Note: the PDK is modified. The flow below ran on IHP SG13G2 with a modified .lib file, in which the cells' delays, pin capacitances and power were randomly rescaled. The results are therefore not those of the original IHP SG13G2. The other PDK files (.lef, .gds, wire RC) are unchanged.

$ cat config.mk
export PLATFORM = ihp-sg13g2
export DESIGN_NAME = gpio_param_writer
export DESIGN_NICKNAME = d
export VERILOG_FILES = /design/src/rtl/gpio_param_pkg.sv /design/src/rtl/gpio_in_sync.sv /design/src/rtl/gpio_param_writer.sv
export SDC_FILE = /design/constraint.sdc
export NUM_CORES = 1
export LEC_CHECK = 0
export BUFFER_PORTS_ARGS = -buffer_cell sg13g2_buf_2
export CAP_MARGIN = 25
export CORE_MARGIN = 20
export CORE_UTILIZATION = 54
export CTS_CLUSTER_DIAMETER = 150
export DETAILED_ROUTE_END_ITERATION = 8
export GPL_TIMING_DRIVEN = 0
export LIB_FILES = /design/modified/sg13g2_stdcell_typ_1p20V_25C.lib
export PLACE_DENSITY = 0.92
export SLEW_MARGIN = 20
export SYNTH_ARGS = -nofsm -noshare
export SYNTH_HDL_FRONTEND = slang
export SYNTH_HIERARCHICAL = 1
export SYNTH_SLANG_ARGS = --single-unit
$ cat constraint.sdc
create_clock -name CLK -period 26 [get_ports CLK]
set_input_delay 2.6 -clock CLK [delete_from_list [all_inputs] [get_ports CLK]]
set_output_delay 2.6 -clock CLK [all_outputs]
set_load 0.05 [all_outputs]
$ cat src/rtl/gpio_param_pkg.sv
// gpio_param_pkg: opcodes, FSM state codes and GPIO field positions shared by the parameter writer and readback mux
package gpio_param_pkg;
    typedef enum logic [1:0] {
        OP_ADDR   = 2'b00,
        OP_LO     = 2'b01,
        OP_HI     = 2'b10,
        OP_COMMIT = 2'b11
    } op_e;
    typedef enum logic [1:0] {
        S_IDLE     = 2'd0,
        S_GOT_ADDR = 2'd1,
        S_GOT_LO   = 2'd2,
        S_GOT_HI   = 2'd3
    } state_e;
    // Field positions are counted down from the word MSB so they hold for any GPIO width.
    localparam int TGL_OFS  = 1;
    localparam int OP_OFS   = 2;
    localparam int OP_W     = 2;
    localparam int SETF_OFS = 5;
    localparam int SETF_W   = 4;
    localparam int IDX_W    = 4;
endpackage

$ cat src/rtl/gpio_in_sync.sv
// gpio_in_sync: GPIO input stage, 2-FF synchronizer with GPIO_PARAM_SYNC_EN, single register otherwise
// Ports: clk, rst (async, active-high), d (raw GPIO word), q (sampled word, all bits captured together)
module gpio_in_sync #(
    parameter int WIDTH = 32
) (
    input  logic             clk,
    input  logic             rst,
    input  logic [WIDTH-1:0] d,
    output logic [WIDTH-1:0] q
);
`ifdef GPIO_PARAM_SYNC_EN
    logic [WIDTH-1:0] meta_q;
    always_ff @(posedge clk or posedge rst) begin
        if (rst) begin
            meta_q <= '0;
            q      <= '0;
        end else begin
            meta_q <= d;
            q      <= meta_q;
        end
    end
`else
    always_ff @(posedge clk or posedge rst) begin
        if (rst) q <= '0;
        else     q <= d;
    end
`endif
endmodule

$ cat src/rtl/gpio_param_writer.sv
// gpio_param_writer: decodes toggle-strobed GPIO commands into 32-bit writes of a registered parameter bank
// Ports: CLK, RST (async, active-high), GP_IN (command word), SET (owned set ID), GP_OUT (ACK/ERR/state/IDX),
//        PARAMS_DATA (flattened bank), PARAM_UPD (one-cycle commit pulse per index).
// Config: define GPIO_PARAM_SYNC_EN for a 2-FF input synchronizer (3-cycle latency instead of 2).
module gpio_param_writer
    import gpio_param_pkg::*;
#(
    parameter int GPIO_WIDTH  = 32,
    parameter int PARAM_COUNT = 16,
    parameter logic [PARAM_COUNT*GPIO_WIDTH-1:0] PARAM_DEFAULTS = '0
) (
    input  logic                              CLK,
    input  logic                              RST,
    input  logic [GPIO_WIDTH-1:0]             GP_IN,
    input  logic [3:0]                        SET,
    output logic [GPIO_WIDTH-1:0]             GP_OUT,
    output logic [PARAM_COUNT*GPIO_WIDTH-1:0] PARAMS_DATA,
    output logic [PARAM_COUNT-1:0]            PARAM_UPD
);
    localparam int W = GPIO_WIDTH;
    localparam int H = GPIO_WIDTH / 2;
    logic [W-1:0] in_s;
    gpio_in_sync #(.WIDTH(W)) u_sync (.clk(CLK), .rst(RST), .d(GP_IN), .q(in_s));
    state_e                   state_q, state_d;
    logic                     tgl_q, tgl_d;
    logic [SETF_W-1:0]        set_q, set_d;
    logic [IDX_W-1:0]         idx_q, idx_d;
    logic [H-1:0]             lo_q, lo_d, hi_q, hi_d;
    logic                     err_q, err_d, ack_q, ack_d;
    logic [PARAM_COUNT-1:0]   upd_q, upd_d;
    logic [PARAM_COUNT*W-1:0] params_q, params_d;
    logic                     cmd, wr, set_ok, in_range;
    op_e                      op;
    logic [SETF_W-1:0]        setf;
    logic                     unused_bits;
    assign unused_bits = ^{in_s[W-4], in_s[W-9:H]};
    always_comb begin
        tgl_d    = in_s[W-TGL_OFS];
        cmd      = tgl_d != tgl_q;
        op       = op_e'(in_s[W-OP_OFS -: OP_W]);
        setf     = in_s[W-SETF_OFS -: SETF_W];
        set_ok   = set_q == SET;
        in_range = int'(idx_q) < PARAM_COUNT;
        state_d  = state_q;
        set_d    = set_q;
        idx_d    = idx_q;
        lo_d     = lo_q;
        hi_d     = hi_q;
        err_d    = err_q;
        ack_d    = ack_q ^ cmd;
        wr       = 1'b0;
        if (cmd) begin
            if (op == OP_ADDR) begin
                // ADDR always restarts the sequence; only a matching set may clear a sticky error.
                state_d = S_GOT_ADDR;
                set_d   = setf;
                idx_d   = in_s[IDX_W-1:0];
                lo_d    = '0;
                hi_d    = '0;
                err_d   = (setf == SET) ? 1'b0 : err_q;
            end else if (op == OP_LO && state_q == S_GOT_ADDR) begin
                state_d = S_GOT_LO;
                lo_d    = in_s[H-1:0];
            end else if (op == OP_HI && state_q == S_GOT_LO) begin
                state_d = S_GOT_HI;
                hi_d    = in_s[H-1:0];
            end else if (op == OP_COMMIT && state_q == S_GOT_HI) begin
                // A foreign set is silently ignored so several writers can share one channel.
                state_d = S_IDLE;
                wr      = set_ok && in_range;
                err_d   = (set_ok && !in_range) ? 1'b1 : err_q;
            end else begin
                state_d = S_IDLE;
                err_d   = 1'b1;
            end
        end
        params_d = params_q;
        upd_d    = '0;
        for (int i = 0; i < PARAM_COUNT; i++) begin
            if (wr && idx_q == IDX_W'(i)) begin
                params_d[i*W +: W] = {hi_q, lo_q};
                upd_d[i]           = 1'b1;
            end
        end
    end
    always_ff @(posedge CLK or posedge RST) begin
        if (RST) begin
            state_q  <= S_IDLE;
            tgl_q    <= 1'b0;
            set_q    <= '0;
            idx_q    <= '0;
            lo_q     <= '0;
            hi_q     <= '0;
            err_q    <= 1'b0;
            ack_q    <= 1'b0;
            upd_q    <= '0;
            params_q <= PARAM_DEFAULTS;
        end else begin
            state_q  <= state_d;
            tgl_q    <= tgl_d;
            set_q    <= set_d;
            idx_q    <= idx_d;
            lo_q     <= lo_d;
            hi_q     <= hi_d;
            err_q    <= err_d;
            ack_q    <= ack_d;
            upd_q    <= upd_d;
            params_q <= params_d;
        end
    end
    assign GP_OUT      = {ack_q, err_q, state_q, {(W-4-IDX_W){1'b0}}, idx_q};
    assign PARAMS_DATA = params_q;
    assign PARAM_UPD   = upd_q;
endmodule

$ cat ihp-sg13g2_excerpts/config.mk
# Some lines of ihp-sg13g2/config.mk
# A value set with ?= is a default, which the design's own settings replace.
export DONT_USE_CELLS += \
sg13g2_lgcp_1 \
sg13g2_sighold \
sg13g2_slgcp_1 \
sg13g2_dfrbp_2
export IO_PLACER_V ?= Metal2
export IO_PLACER_H ?= Metal3
export CORE_MARGIN ?= 17.5
export PLACE_DENSITY ?= 0.65
export MIN_ROUTING_LAYER    ?= Metal2
export MAX_ROUTING_LAYER    ?= Metal5
$ cat ihp-sg13g2_excerpts/tech.lef
# Some lines of ihp-sg13g2/lef/sg13g2_tech.lef
LAYER Metal1
  TYPE ROUTING ;
  DIRECTION HORIZONTAL ;
  PITCH 0.42 ;
  WIDTH 0.16 ;
END Metal1
LAYER Metal2
  TYPE ROUTING ;
  DIRECTION VERTICAL ;
  PITCH 0.48 ;
  WIDTH 0.20 ;
END Metal2
LAYER Metal3
  TYPE ROUTING ;
  DIRECTION HORIZONTAL ;
  PITCH 0.42 ;
  WIDTH 0.20 ;
END Metal3
LAYER Metal4
  TYPE ROUTING ;
  DIRECTION VERTICAL ;
  PITCH 0.48 ;
  WIDTH 0.20 ;
END Metal4
LAYER Metal5
  TYPE ROUTING ;
  DIRECTION HORIZONTAL ;
  PITCH 0.42 ;
  WIDTH 0.20 ;
END Metal5
# Some lines of ihp-sg13g2/lef/sg13g2_stdcell.lef
SITE CoreSite
  CLASS CORE ;
  SIZE 0.48 BY 3.78 ;
END CoreSite
$ cat ihp-sg13g2_excerpts/setRC.tcl
# Some lines of ihp-sg13g2/setRC.tcl
# Resistance in kohm and capacitance in pF, per um of wire. Final timing uses extracted values instead.
set_layer_rc -layer Metal2 -resistance 2.53519E-03 -capacitance 1.69121E-04
set_layer_rc -layer Metal3 -resistance 1.54329E-03 -capacitance 1.82832E-04
set_layer_rc -layer Metal4 -resistance 6.31424E-04 -capacitance 1.66454E-04
set_layer_rc -layer Metal5 -resistance 6.84051E-04 -capacitance 8.57431E-05
set_wire_rc -signal -resistance 2.07259E-03 -capacitance 1.73072E-04
set_wire_rc -clock -resistance 2.48603E-03 -capacitance 1.44812E-04
$ cat ihp-sg13g2_excerpts/modified/cells.lib
/* modified .lib: these are not the original PDK's values */
/* Excerpt of the modified library that the flow read. It holds, for a selection of cell families,
   the type with the most instances after synthesis of the first run. Some cells of the worst setup
   path after synthesis of the first run are included. Some of that path's arcs have their delay
   table, with only the index points near the path's slews and loads. Where several tables fit an
   arc's edges, the slowest sets its delay; tables that set no delay on this path are left out.
   Further tables are examples, with their first few index points only. Everything else is left out.
   */
/* /design/modified/sg13g2_stdcell_typ_1p20V_25C.lib (modified) */
library (sg13g2_stdcell_typ_1p20V_25C) {
  delay_model : table_lookup;
  capacitive_load_unit (1,pf);
  leakage_power_unit : "1pW";
  time_unit : "1ns";
  voltage_unit : "1V";
  input_threshold_pct_fall : 50;
  input_threshold_pct_rise : 50;
  nom_voltage : 1.2;
  output_threshold_pct_fall : 50;
  output_threshold_pct_rise : 50;
  slew_lower_threshold_pct_fall : 20;
  slew_lower_threshold_pct_rise : 20;
  slew_upper_threshold_pct_fall : 80;
  slew_upper_threshold_pct_rise : 80;
  power_lut_template (POWER_7x7ds1) {
    variable_1 : input_transition_time;
    variable_2 : total_output_net_capacitance;
  }
  lu_table_template (TIMING_DELAY_7x7ds1) {
    variable_1 : input_net_transition;
    variable_2 : total_output_net_capacitance;
  }
  power_lut_template (passive_POWER_7x1ds1) {
    variable_1 : input_transition_time;
  }
  cell (sg13g2_a21o_1) {
    area : 12.7008;
    cell_leakage_power : 262.771;
    pin (X) {
      direction : "output";
      function : "((A1*A2)+B1)";
      max_capacitance : 0.3;
      timing () {
        related_pin : "A1";
        timing_sense : positive_unate;
        timing_type : combinational;
        cell_rise (TIMING_DELAY_7x7ds1) {
          index_1 ("0.0186, 0.0966");
          index_2 ("0.001, 0.0234");
          values ( \
            "0.111461, 0.209015", \
            "0.160967, 0.258693" \
          );
        }
      }
    }
    pin (A1) {
      direction : "input";
      capacitance : 0.00358721;
    }
    pin (A2) {
      direction : "input";
      capacitance : 0.00370569;
    }
    pin (B1) {
      direction : "input";
      capacitance : 0.00347375;
    }
  }
  cell (sg13g2_and2_1) {
    area : 9.072;
    cell_leakage_power : 349.529;
    pin (X) {
      direction : "output";
      function : "(A*B)";
      max_capacitance : 0.3;
      timing () {
        related_pin : "A";
        timing_sense : positive_unate;
        timing_type : combinational;
        cell_rise (TIMING_DELAY_7x7ds1) {
          index_1 ("0.0186, 0.0966, 0.174");
          index_2 ("0.001, 0.0234, 0.039");
          values ( \
            "0.0682864, 0.139134, 0.184149", \
            "0.101442, 0.173292, 0.218228", \
            "0.123199, 0.195901, 0.241069" \
          );
        }
      }
    }
    pin (A) {
      direction : "input";
      capacitance : 0.00287309;
    }
    pin (B) {
      direction : "input";
      capacitance : 0.00286582;
    }
  }
  cell (sg13g2_buf_1) {
    area : 7.2576;
    cell_leakage_power : 146.722;
    pin (X) {
      direction : "output";
      function : "A";
      max_capacitance : 0.3;
      internal_power () {
        related_pin : "A";
        rise_power (POWER_7x7ds1) {
          index_1 ("0.0186, 0.0966, 0.174");
          index_2 ("0.001, 0.0234");
          values ( \
            "0.00508583, 0.00545073", \
            "0.00484431, 0.00514341", \
            "0.00487813, 0.00509754" \
          );
        }
      }
    }
    pin (A) {
      direction : "input";
      capacitance : 0.00226339;
    }
  }
  cell (sg13g2_buf_4) {
    area : 14.5152;
    pin (X) {
      direction : "output";
      function : "A";
      max_capacitance : 1.2;
      timing () {
        related_pin : "A";
        timing_sense : positive_unate;
        timing_type : combinational;
        cell_fall (TIMING_DELAY_7x7ds1) {
          index_1 ("0.0186, 0.0966, 0.174");
          index_2 ("0.001, 0.0936");
          values ( \
            "0.0917936, 0.18617", \
            "0.146772, 0.242631", \
            "0.183052, 0.281977" \
          );
        }
      }
    }
    pin (A) {
      direction : "input";
      capacitance : 0.00370215;
    }
  }
  cell (sg13g2_dfrbpq_1) {
    area : 48.9888;
    cell_leakage_power : 1439.66;
    pin (Q) {
      direction : "output";
      function : "IQ";
      max_capacitance : 0.3;
      timing () {
        related_pin : "CLK";
        timing_sense : non_unate;
        timing_type : rising_edge;
        cell_rise (TIMING_DELAY_7x7ds1) {
          index_1 ("0.0186, 0.0966");
          index_2 ("0.001, 0.0234");
          values ( \
            "0.231342, 0.327903", \
            "0.286947, 0.384359" \
          );
        }
      }
    }
    pin (CLK) {
      direction : "input";
      capacitance : 0.00304665;
      internal_power () {
        rise_power (passive_POWER_7x1ds1) {
          index_1 ("0.0186, 0.0966, 0.174");
          values ( \
            "0.00706995, 0.00682272, 0.00683962" \
          );
        }
      }
    }
    pin (D) {
      direction : "input";
      capacitance : 0.00156158;
    }
    pin (RESET_B) {
      direction : "input";
      capacitance : 0.00559533;
    }
    ff (IQ,IQN) {
      clear : "RESET_B'";
      clocked_on : "CLK";
      next_state : "D";
    }
  }
  cell (sg13g2_inv_1) {
    area : 5.4432;
    cell_leakage_power : 143.647;
    pin (Y) {
      direction : "output";
      function : "!(A)";
      max_capacitance : 0.3;
      timing () {
        related_pin : "A";
        timing_sense : negative_unate;
        timing_type : combinational;
        cell_rise (TIMING_DELAY_7x7ds1) {
          index_1 ("0.0186, 0.0966, 0.174");
          index_2 ("0.001, 0.0234, 0.039");
          values ( \
            "0.0312583, 0.129043, 0.194768", \
            "0.0605468, 0.193616, 0.26196", \
            "0.0751781, 0.244766, 0.32108" \
          );
        }
      }
    }
    pin (A) {
      direction : "input";
      capacitance : 0.00318287;
    }
  }
  cell (sg13g2_mux2_1) {
    area : 18.144;
    cell_leakage_power : 702.066;
    pin (X) {
      direction : "output";
      function : "(!S*A0)+(S*A1)";
      max_capacitance : 0.3;
      timing () {
        related_pin : "S";
        timing_sense : negative_unate;
        timing_type : combinational;
        when : "(A0 * !A1)";
        cell_rise (TIMING_DELAY_7x7ds1) {
          index_1 ("0.0186, 0.0966");
          index_2 ("0.001, 0.0234, 0.039");
          values ( \
            "0.175654, 0.280902, 0.3473", \
            "0.226272, 0.331678, 0.398097" \
          );
        }
      }
      internal_power () {
        related_pin : "S";
        rise_power (POWER_7x7ds1) {
          index_1 ("0.0186, 0.0966, 0.174");
          index_2 ("0.001, 0.0234");
          values ( \
            "0.00726142, 0.0075659", \
            "0.00718834, 0.00747738", \
            "0.00716338, 0.00739578" \
          );
        }
      }
    }
    pin (A0) {
      direction : "input";
      capacitance : 0.00311422;
    }
    pin (A1) {
      direction : "input";
      capacitance : 0.00323076;
    }
    pin (S) {
      direction : "input";
      capacitance : 0.00565635;
    }
  }
  cell (sg13g2_nand2_1) {
    area : 7.2576;
    cell_leakage_power : 143.805;
    pin (Y) {
      direction : "output";
      function : "!(A*B)";
      max_capacitance : 0.3;
    }
    pin (A) {
      direction : "input";
      capacitance : 0.00271277;
    }
    pin (B) {
      direction : "input";
      capacitance : 0.00279943;
    }
  }
  cell (sg13g2_nand4_1) {
    area : 10.8864;
    pin (Y) {
      direction : "output";
      function : "!(A*B*C*D)";
      max_capacitance : 0.3;
      timing () {
        related_pin : "C";
        timing_sense : negative_unate;
        timing_type : combinational;
        cell_fall (TIMING_DELAY_7x7ds1) {
          index_1 ("0.0186, 0.0966");
          index_2 ("0.001, 0.0234");
          values ( \
            "0.0894844, 0.290539", \
            "0.118469, 0.324425" \
          );
        }
      }
    }
    pin (A) {
      direction : "input";
      capacitance : 0.00269877;
    }
    pin (B) {
      direction : "input";
      capacitance : 0.00282972;
    }
    pin (C) {
      direction : "input";
      capacitance : 0.00284733;
    }
    pin (D) {
      direction : "input";
      capacitance : 0.00281938;
    }
  }
  cell (sg13g2_nor2_1) {
    area : 7.2576;
    cell_leakage_power : 207.309;
    pin (Y) {
      direction : "output";
      function : "!(A+B)";
      max_capacitance : 0.3;
    }
    pin (A) {
      direction : "input";
      capacitance : 0.00337515;
    }
    pin (B) {
      direction : "input";
      capacitance : 0.00324016;
    }
  }
  cell (sg13g2_nor3_2) {
    area : 16.3296;
    pin (Y) {
      direction : "output";
      function : "!(A+B+C)";
      max_capacitance : 0.6;
      timing () {
        related_pin : "B";
        timing_sense : negative_unate;
        timing_type : combinational;
        cell_rise (TIMING_DELAY_7x7ds1) {
          index_1 ("0.0186, 0.0966, 0.174, 0.3294");
          index_2 ("0.001, 0.0468");
          values ( \
            "0.0614626, 0.255925", \
            "0.0847814, 0.283564", \
            "0.0986147, 0.308441", \
            "0.115726, 0.355942" \
          );
        }
      }
    }
    pin (A) {
      direction : "input";
      capacitance : 0.00639326;
    }
    pin (B) {
      direction : "input";
      capacitance : 0.0063845;
    }
    pin (C) {
      direction : "input";
      capacitance : 0.00618475;
    }
  }
  cell (sg13g2_o21ai_1) {
    area : 9.072;
    cell_leakage_power : 326.731;
    pin (Y) {
      direction : "output";
      function : "!((A1+A2)*B1)";
      max_capacitance : 0.3;
      timing () {
        related_pin : "A1";
        timing_sense : negative_unate;
        timing_type : combinational;
        cell_rise (TIMING_DELAY_7x7ds1) {
          index_1 ("0.0186, 0.0966");
          index_2 ("0.001, 0.0234, 0.039");
          values ( \
            "0.0895676, 0.29966, 0.443519", \
            "0.127767, 0.343083, 0.48732" \
          );
        }
      }
    }
    pin (A1) {
      direction : "input";
      capacitance : 0.00455159;
    }
    pin (A2) {
      direction : "input";
      capacitance : 0.00450981;
    }
    pin (B1) {
      direction : "input";
      capacitance : 0.004333;
    }
  }
  cell (sg13g2_or2_1) {
    area : 9.072;
    cell_leakage_power : 258.514;
    pin (X) {
      direction : "output";
      function : "(A+B)";
      max_capacitance : 0.3;
      timing () {
        related_pin : "A";
        timing_sense : positive_unate;
        timing_type : combinational;
        cell_rise (TIMING_DELAY_7x7ds1) {
          index_1 ("0.0186, 0.0966");
          index_2 ("0.001, 0.0234");
          values ( \
            "0.06764, 0.146809", \
            "0.112236, 0.192034" \
          );
        }
      }
    }
    pin (A) {
      direction : "input";
      capacitance : 0.00308594;
    }
    pin (B) {
      direction : "input";
      capacitance : 0.0028714;
    }
  }
  cell (sg13g2_tielo) {
    area : 7.2576;
    cell_leakage_power : 76.9378;
    pin (L_LO) {
      direction : "output";
      function : "0";
    }
  }
  cell (sg13g2_xor2_1) {
    area : 14.5152;
    cell_leakage_power : 310.493;
    pin (X) {
      direction : "output";
      function : "(A^B)";
      max_capacitance : 0.3;
      timing () {
        related_pin : "A";
        timing_sense : positive_unate;
        timing_type : combinational;
        when : "!B";
        cell_fall (TIMING_DELAY_7x7ds1) {
          index_1 ("0.0186, 0.0966");
          index_2 ("0.001, 0.0234, 0.039");
          values ( \
            "0.138498, 0.23572, 0.291674", \
            "0.1842, 0.283024, 0.339256" \
          );
        }
      }
    }
    pin (A) {
      direction : "input";
      capacitance : 0.00683687;
    }
    pin (B) {
      direction : "input";
      capacitance : 0.00611138;
    }
  }
}
Results with the modified .lib:
# == The excerpt's cells in the synthesized netlist of the first run ==
# synth_cell_usage
cell_type,count,total_area_um2
dfrbpq_1,605,29638.2
mux2_1,520,9434.9
buf_1,99,718.5
nand2_1,44,319.3
o21ai_1,29,263.1
nand4_1,20,217.7
buf_4,19,275.8
nor2_1,18,130.6
inv_1,18,98.0
xor2_1,8,116.1
a21o_1,7,88.9
and2_1,4,36.3
or2_1,2,18.1
nor3_2,1,16.3
tielo,1,7.3
other types (14),80,2592.8
total,1475,43972.0

# == Slew, load and delay along the worst setup path after synthesis of the first run ==
# OpenSTA, ideal clock, no wires.
# synth_launch
kind,input to register
port_arrival_ns,2.6000
# synth_arcs
cell_type,pins,edges,in_slew_ns,fanout,load_pF,cell_delay_ns,t_out_ns
xor2_1,A to X,fall to fall,0.0000,2,0.0095,0.1645,2.7645
nor3_2,B to Y,fall to rise,0.1299,7,0.0215,0.1820,2.9466
buf_4,A to X,rise to rise,0.1683,10,0.0292,0.2411,3.1877
nand4_1,C to Y,rise to fall,0.0763,1,0.0036,0.1342,3.3219
buf_4,A to X,fall to fall,0.1031,5,0.0615,0.2126,3.5345
buf_16,A to X,fall to fall,0.0911,10,0.0560,0.1581,3.6926
mux2_1,S to X,fall to rise,0.0422,1,0.0016,0.1935,3.8861
# synth_path_end
arrival_time_ns,3.8861
required_time_ns,25.8078
path_slack_ns,21.9217

Results with the modified .lib:
==> results of run 1 <==
-- final timing paths --
check	startpoint	end	slack [ns]
worst max register to register	u_sync/q[31]	PARAMS_DATA[217]	22.75
min in group asynchronous	RST	u_sync/q[6]	2.95
max in group CLK	SET[0]	PARAMS_DATA[116]	21.31
worst min-delay path	u_sync/q[31]	tgl_q	0.34
worst max-delay path	RST	PARAMS_DATA[264]	21.21
worst min register to register	u_sync/q[31]	tgl_q	0.34
-- stage by stage --
| step | hold WS (ns) | power [uW] | utilization [%] | cells |
|---|---|---|---|---|
| finish | 0.342 | 1640 | 68.9 | 2348 |
| global route | 0.353 | 1670 | 68.9 | 2348 |
| CTS | 0.342 | 1640 | 68.9 | 2348 |
| detailed placement | 0.326 | 881 | 63.3 | 2250 |
| global placement | 0.320 | 919 | 61.5 | 2053 |
| floorplan | 0.313 | 891 | - | 1489 |
-- flip-flops by register name (all words and copies together), names as in the netlist --
name,cells
lo_q,16
ack_q,1
PARAM_UPD,16
u_sync/q,23
hi_q,16
err_q,1
tgl_q,1
PARAMS_DATA,512
idx_q,4
state_q,2
set_q,4
-- cell type report --
type | instances | area, um^2
fill | 2978 | 24700
sequential | 596 | 29200
inverter | 19 | 105
tie | 24 | 174
buffer | 172 | 3280
clock inverter | 1 | 10.9
multi-input combinational | 678 | 10900
clock buffer | 97 | 4400
timing repair buffer | 761 | 6550
-- layer usage --
layer   vias up  global-route usage [%]  share of wire, %
Metal5        -                       0             0.060
Metal4       10                   0.628               3.8
Metal3      492                    20.4                43
Metal2     7864                    33.6                53
Metal1     7234                       -                 -
-- worst max-delay path: stages --
cell and delay, ns:
buf_2 0.12, inv_1 0.06, buf_1 0.26, buf_1 0.38, buf_1 0.36, buf_1 0.35, buf_1 0.38, buf_1 0.44
-- power by group --
| part | internal [uW] | switching (uW) |
|---|---|---|
| Clock | 481 | 284 |
| Sequential | 798 | 4.11 |
| Combinational | 15.2 | 53.5 |
| Total | 1290 | 342 |
==> reports/qor.yml, run 1 <==
timing:
  min_period_ns: 4.79
  setup_tns_ns: 0
  rsz0062_at_grt: "false"
  slew-limit-headroom_pct: 76.3
  post-route-period-util_pct: 18.4
  setup_ws_ns: 21.21
  skew_ns: 0.0166
  drv_fanout: 1
  hold_viol: 0
  setup_violations: 0
  drv_slew: 0
  fmax_mhz: 209
  worst_pin_slew_ns: 0.594
clock_tree:
  cts.sink_count: 596
  htreeDepth: 4
  cts_root_buf: "buf_16"
  cts_tree: "done"
  cts_setup_buffers: 0
  clk_latency_ns: 0.52
  cts.clk_slew.worst_paths_ns: 0.04
  cts-resized-gates: 0
  numCtsBuffers: 92
  postCtsHoldBufs: 0
  cts_buffer_depth: 3
run_status:
  status: "complete, but fails checks"
  failed_checks: "fanout limit"
detailed_routing:
  drt_iter0_drc: 1046
  drc_errors: 0
  wl_metal3_mm: 47.9
  post_drt_wl_per_cell_um: 47.2
  vias: 15600
  wl_metal4_mm: 4.23
  route.layer.metal2.wl_mm: 58.7
  totalWireLength_mm: 111
  viasPerCell: 6.64
  first_pass_iters: 5
  ant_nets: 0
placement:
  place.gp.congestion: 0.571
  dp_hpwl_mm: 86.1
  portBuffers: 564
  placed_area_um2: 50200
  place_ws_ns: 20.63
finish:
  finalInstanceArea_um2: 54700
  area_growth_pct: 25.6
  layout_common_cells: "dfrbpq_1 (596), buf_2 (566), mux2_1 (520)"
  drive_gt1_share_pct: 31.5
  diodes: 0
  nets: 2382
  final_common_cell: "dfrbpq_1"
grt:
  grt_usage_pct: 13.3
  grt_first_pass_wirelength_mm: 153
  grt_max_degree: 17
  grt_pass1_vias: 16200
  grt_antenna_before_repair: 0
  overflow: 0
floorplanning:
  coreArea_um2: 79400
  io_pins: 598
  dieArea_um2: 105000
  rows: 74
  die_y_um: 324
  initial_core_util_pct: 54.9
  die_x_um: 324
  tap_cells: 0
yosys:
  synth_area_um2: 43500
  synth.avg_cell_area_um2: 29.7
  yosysWarnings: 4
  syn_inst: 1466
power:
  ir_drop_v: 0.000480
  power_density_nw_per_um2: 30.0
  power.leakage_uw: 3.43
setup_path:
  crit_fanout: 8
  r2r_cells: 11
  criticalPathCategory: "in -> async"
  endpoint_kind: "async pin"
  start_kind: "primary input"
  critPathRequiredTime_ns: 26.17
  crit_arrival_ns: 4.96
run:
  max_cap_violations: 0
hold_path:
  hp-class: "reg -> reg"
  hold_depth: 0
Power figures use the tool's default switching activity.
==> run 2: changes to the inputs <==
==> constraint.sdc (replaced) <==
create_clock -name CLK -period 4.5 [get_ports CLK]
set_input_delay 0.45 -clock CLK [delete_from_list [all_inputs] [get_ports CLK]]
set_output_delay 0.45 -clock CLK [all_outputs]
set_load 0.05 [all_outputs]
Results with the modified .lib:
==> run 2 against run 1 <==
Against the previous run: the flow still finishes with violations (fanout limit); critical endpoint is now PARAMS_DATA[216]; largest cell class unchanged; core utilization barely moved; clock skew rose by 0.0031 ns; non-clock buffer count rose by 1; clock-buffer cell count did not move.
==> reports/qor.yml, run 2 (same netlist as run 1, synthesis figures left out) <==
run_status:
  status: "complete, but fails checks"
  failed_checks: "fanout limit"
clock_tree:
  cts_root_buf: "buf_16"
  cts.sink_count: 596  # unchanged
  cts_buffer_depth: 3  # unchanged
  htreeDepth: 4  # unchanged
  cts.clk_slew.worst_paths_ns: 0.04  # about the same
  numCtsBuffers: 92  # unchanged
  cts-resized-gates: 0  # unchanged
  cts_tree: "done"
  clk_latency_ns: 0.52  # about the same
  cts_setup_buffers: 0  # unchanged
  postCtsHoldBufs: 0  # unchanged
grt:
  grt_first_pass_wirelength_mm: 154  # +0.73%
  grt_max_degree: 17  # unchanged
  overflow: 0  # unchanged
  grt_antenna_before_repair: 0  # unchanged
  grt_usage_pct: 13.5  # +0.16 points
  grt_pass1_vias: 16200  # +0.11%
timing:
  skew_ns: 0.0197  # +0.00310 ns
  rsz0062_at_grt: "false"
  setup_violations: 0  # unchanged
  fmax_mhz: 312
  post-route-period-util_pct: 71.2
  slew-limit-headroom_pct: 75.5  # -0.79 points
  setup_tns_ns: 0  # unchanged
  drv_fanout: 1  # unchanged
  hold_viol: 0  # unchanged
  min_period_ns: 3.20
  setup_ws_ns: 1.30  # -19.92 ns
  worst_pin_slew_ns: 0.614  # +0.0197 ns
  drv_slew: 0  # unchanged
detailed_routing:
  ant_nets: 0  # unchanged
  post_drt_wl_per_cell_um: 47.9  # +1.4%
  totalWireLength_mm: 112  # +1.4%
  vias: 15700  # +0.96%
  first_pass_iters: 5  # unchanged
  drc_errors: 0  # unchanged
  viasPerCell: 6.70  # +0.91%
  drt_iter0_drc: 1122  # +7.3%
floorplanning:
  rows: 74  # unchanged
  die_x_um: 324  # unchanged
  tap_cells: 0  # unchanged
  io_pins: 598  # unchanged
  dieArea_um2: 105000  # unchanged
  die_y_um: 324  # unchanged
  coreArea_um2: 79400  # unchanged
  initial_core_util_pct: 54.9  # unchanged
power:
  comb_power_share_pct: 4.3  # about the same
  clkPwrFrac_pct: 46.8  # about the same
  sequentialPowerShare_pct: 48.9  # about the same
  power_density_nw_per_um2: 173  # +480%
  switching_power_uw: 2000  # +480%
  power.total_uw: 9480  # +480%
  intPower_uw: 7480  # +480%
  ir_drop_v: 0.00249  # +420%
  power.leakage_uw: 3.44  # +0.14%
  p_sw_share_pct: 21.1  # +0.21 points
placement:
  dp_hpwl_mm: 86.4  # +0.37%
  place_ws_ns: 1.36  # -19.27 ns
  place.gp.congestion: 0.575  # +0.77%
  portBuffers: 564  # unchanged
setup_path:
  critPathRequiredTime_ns: 4.81  # -21.36 ns
  endpoint_kind: "register"
  crit_fanout: 8  # unchanged
  critPathLaunch: "u_sync/q[31]"
  crit_arrival_ns: 3.51  # -1.45 ns
  timing.rr.start: "u_sync/q[31]"
  criticalPathCategory: "reg -> reg"
  start_kind: "register"
hold_path:
  hold_path.startpoint: "GP_IN[10]"
  hp-class: "in -> reg"
finish:
  diodes: 0  # unchanged
  layout_common_cells: "dfrbpq_1 (596), buf_2 (566), mux2_1 (520)"
  nets: 2383  # +0.042%
  final_common_cell: "dfrbpq_1"
  largest_reg_flops: 512  # unchanged
  area_growth_pct: 25.6  # about the same
  drive_gt1_share_pct: 31.5  # about the same
run:
  max_cap_violations: 0  # unchanged
## run 2: cell types whose count changed in the layout (fill, tap and decap cells not counted), sizes merged
| cell | previous run | this run |
|---|---|---|
| dlygate4sd3 | 0 | 1 |
## run 2: layout make-up
type                       count  area, um^2
tie                           24         174
sequential                   596       29200
multi-input combinational    678       10900
buffer                       172        3280
timing repair buffer         762        6560
clock buffer                  97        4400
fill                        2967       24700
clock inverter                 1        10.9
inverter                      19         118
## run 2: path summary, 6_finish.rpt
check / to / slack [ns] / depth (start not counted)
worst max-delay path: PARAMS_DATA[216] / 1.30 / 11
max in group asynchronous: PARAMS_DATA[186] / 2.12 / 7
worst min register to register: tgl_q / 0.34 / 0
worst max register to register: PARAMS_DATA[216] / 1.30 / 11
worst min-delay path: u_sync/q[10] / 0.06 / 1
min in group asynchronous: u_sync/q[26] / 0.71 / 3
## run 2: power groups by stage
stage | combinational (uW) | sequential [uW] | clock (uW)
floorplan | 221 | 4720 | 0
global placement | 340 | 4720 | 0
detailed placement | 393 | 4690 | 0
CTS | 399 | 4640 | 4430
global route | 434 | 4640 | 4600
finish | 405 | 4640 | 4440
## run 2: critical path: stages, from the launching register on
cell	delay [ns]
dfrbpq_1	0.28
xnor2_1	0.17
buf_4	0.15
buf_1	0.28
nor4_2	0.29
buf_8	0.20
buf_1	0.23
nand4_1	0.19
buf_4	0.24
buf_16	0.16
buf_1	0.42
mux2_1	0.36
## run 2: through the flow
step                      instances  util (%)  hold WS (ns)  cell area [um^2]
after global placement         2053      61.5         0.321             48800
after detailed placement       2250      63.3         0.329             50300
after floorplan                1489         -         0.313             43700
after CTS                      2348      68.9       0.00862             54700
final                          2349      68.9        0.0604             54700
after global routing           2349      68.9       0.00110             54700
## run 2: layer usage
layer / GRT usage (%) / vias up / routed length (um)
Metal4: 0.930 / 6 / 4830
Metal1: - / 7241 / -
Metal2: 33.5 / 7944 / 58500
Metal3: 20.8 / 558 / 49000
Metal5: 0 / - / 71
==> run 3: changes to the inputs <==
--- a/config.mk
+++ b/config.mk
@@ -8,12 +8,12 @@
 export BUFFER_PORTS_ARGS = -buffer_cell sg13g2_buf_2
 export CAP_MARGIN = 25
 export CORE_MARGIN = 20
-export CORE_UTILIZATION = 54
+export CORE_UTILIZATION = 49
 export CTS_CLUSTER_DIAMETER = 150
 export DETAILED_ROUTE_END_ITERATION = 8
 export GPL_TIMING_DRIVEN = 0
 export LIB_FILES = /design/modified/sg13g2_stdcell_typ_1p20V_25C.lib
-export PLACE_DENSITY = 0.92
+export PLACE_DENSITY = 0.89
 export SLEW_MARGIN = 20
 export SYNTH_ARGS = -nofsm -noshare
 export SYNTH_HDL_FRONTEND = slang
==> constraint.sdc (replaced) <==
create_clock -name CLK -period 2.85 [get_ports CLK]
set_input_delay 0.285 -clock CLK [delete_from_list [all_inputs] [get_ports CLK]]
set_output_delay 0.285 -clock CLK [all_outputs]
set_load 0.05 [all_outputs]
Results with the modified .lib:
==> run 3 against run 2 <==
Against the previous run: sequential cell count unchanged; first-iteration DRC count fell by 6.3%; critical endpoint is now PARAMS_DATA[424]; non-clock buffer count grew 47; largest cell class unchanged; the flow still finishes with violations (fanout limit); critical path type unchanged; hold slack gained 0.30 ns; total power is 58% higher; final cell count rose by 2.0%; sequential power grew 58%.
==> reports/qor.yml, run 3 (same netlist as run 1, synthesis figures left out) <==
hold_path:
  hold_path.startpoint: "u_sync/q[31]"
  min_to: "tgl_q"
  hold_depth: 0  # -1
  hp-class: "reg -> reg"
timing:
  slew-limit-headroom_pct: 81.5  # +5.9 points
  setup_ws_ns: 0.107  # -1.19 ns
  drv_slew: 0  # unchanged
  fmax_mhz: 365  # +17%
  worst_pin_slew_ns: 0.465  # -0.149 ns
  setup_violations: 0  # unchanged
  post-route-period-util_pct: 96.3  # +25 points
  holdWs_ns: 0.358  # +0.298 ns
  hold_viol: 0  # unchanged
  setup_tns_ns: 0  # unchanged
  min_period_ns: 2.74  # -0.462 ns
  drv_fanout: 1  # unchanged
  skew_ns: 0.0492  # +0.0296 ns
finish:
  stdcell_count: 2396  # +2.0%
  diodes: 0  # unchanged
  finalInstanceArea_um2: 55700  # +1.8%
  largest_reg_flops: 512  # unchanged
  layout_common_cells: "dfrbpq_1 (596), buf_2 (589), mux2_1 (520)"
  nets: 2430  # +2.0%
  multi_input_area_um2: 10900  # unchanged
  drive_gt1_share_pct: 33.1  # +1.6 points
  fillers: 3641  # +23%
  final_common_cell: "dfrbpq_1"
  seq_area_um2: 29200  # unchanged
  area_growth_pct: 27.9
setup_path:
  r2r_end: "PARAMS_DATA[424]"
  r2r_cells: 11  # unchanged
  crit_fanout: 8  # unchanged
  endpoint_kind: "register"
  criticalPathCategory: "reg -> reg"
  timing.rr.start: "u_sync/q[31]"
  critPathRequiredTime_ns: 3.20  # -1.61 ns
  start_kind: "register"
  crit_arrival_ns: 3.09  # -0.42 ns
  reg2reg_slack_ns: 0.11  # -1.19 ns
clock_tree:
  cts.sink_count: 596  # unchanged
  numCtsBuffers: 92  # unchanged
  cts_buffer_depth: 3  # unchanged
  clk_latency_ns: 0.55  # +0.03 ns
  cts.clk_slew.worst_paths_ns: 0.04  # about the same
  cts_root_buf: "buf_16"
  htreeDepth: 4  # unchanged
  cts_tree: "done"
detailed_routing:
  drt_iter0_drc: 1051  # -6.3%
  viasPerCell: 6.57  # -2.0%
  vias: 15700  # -0.025%
  totalWireLength_mm: 113  # about the same
  ant_nets: 0  # unchanged
  first_pass_iters: 5  # unchanged
  post_drt_wl_per_cell_um: 47.0  # -1.9%
  drc_errors: 0  # unchanged
power:
  ir_drop_v: 0.00361  # +45%
  clkPwrFrac_pct: 46.7  # about the same
  intPower_uw: 11800  # +58%
  comb_power_share_pct: 4.4  # about the same
  power.leakage_uw: 4.05  # +18%
  sequentialPowerShare_pct: 48.9  # about the same
  power_density_nw_per_um2: 269  # +55%
  switching_power_uw: 3150  # +58%
  p_sw_share_pct: 21.0  # -0.054 points
floorplanning:
  dieArea_um2: 114000  # +8.9%
  coreArea_um2: 87700  # +11%
  initial_core_util_pct: 49.6  # -5.2 points
  io_pins: 598  # unchanged
  tap_cells: 0  # unchanged
  die_x_um: 338  # +4.4%
  die_y_um: 338  # +4.4%
  rows: 78  # +5.4%
placement:
  placed_area_um2: 50200  # about the same
  dp_cells: 2249  # -0.044%
  dp_hpwl_mm: 87.1  # +0.82%
  place_ws_ns: -0.311  # -1.67 ns
  portBuffers: 564  # unchanged
  place.gp.congestion: 0.580  # +0.89%
grt:
  grt_pass1_vias: 16300  # +0.65%
  grt_first_pass_wirelength_mm: 154  # -0.18%
  grt_max_degree: 17  # unchanged
  grt_usage_pct: 12.4  # -1.1 points
  overflow: 0  # unchanged
  grt_antenna_before_repair: 0  # unchanged
run_status:
  failed_checks: "fanout limit"
  status: "complete, but fails checks"
run:
  max_cap_violations: 0  # unchanged
==> run 3: changes by cell type in the layout (fill, tap and decap cells not counted) <==
| cell | before | now |
|---|---|---|
| buf_1 | 296 | 269 |
| buf_2 | 566 | 589 |
| dlygate4sd3_1 | 1 | 23 |
| buf_8 | 4 | 25 |
| buf_4 | 19 | 27 |
==> run 3: metrics by stage <==
stage / util (%) / power [uW]
2_1_floorplan: - / 7800
3_3_place_gp: 55.6 / 7990
3_5_place_dp: 57.3 / 8030
4_1_cts: 62.9 / 15000
5_1_grt: 63.4 / 15400
6_report: 63.4 / 15000
==> run 3: worst max path at each step <==
stage | slack (ns) | to | cells after the start | startpoint
detailed placement | -0.31 | PARAMS_DATA[32] | 11 | u_sync/q[31]
finish | 0.11 | PARAMS_DATA[424] | 11 | u_sync/q[31]
CTS | 0.003 | PARAMS_DATA[373] | 11 | u_sync/q[31]
global placement | -0.91 | PARAMS_DATA[484] | 2 | RST
floorplan | 0.02 | PARAMS_DATA[0] | 1 | RST
global route | -0.06 | PARAMS_DATA[424] | 11 | u_sync/q[31]
==> run 3: worst max-delay path, cell delays in order (launching register included) <==
cell,delay (ns)
dfrbpq_1,0.29
xnor2_1,0.17
buf_4,0.16
buf_8,0.14
nor4_2,0.18
buf_8,0.19
buf_4,0.17
nand4_1,0.25
buf_8,0.26
buf_16,0.15
buf_2,0.25
mux2_1,0.33
==> run 3: timing repair <==
item	CTS	global route
hold buffers	23	0
endpoints found under the hold margin	23	0
pin swaps	0	7
gates resized for setup	48	45
setup buffers	0	26
endpoints found under the setup margin	293	377
==> run 3: area by class of cell <==
type                       count  share of cell area, %
buffer                       172                   6.11
inverter                      19                  0.212
clock inverter                 1                 0.0196
clock buffer                  97                   7.90
multi-input combinational    678                   19.6
sequential                   596                   52.4
timing repair buffer         809                   13.3
tie                           24                  0.313
==> run 3: power groups by stage <==
stage	combinational [uW]	sequential (uW)	clock, uW
6_report	657	7320	7000
5_1_grt	712	7320	7330
4_1_cts	650	7320	7000
3_5_place_dp	623	7410	0
3_3_place_gp	541	7450	0
2_1_floorplan	348	7450	0
==> run 3: layer usage <==
layer / wire, um / vias to the layer above / track usage, %
Metal5: 30 / - / 0
Metal1: - / 7361 / -
Metal2: 59200 / 7921 / 30.5
Metal4: 3990 / 4 / 0.733
Metal3: 49300 / 459 / 19.5
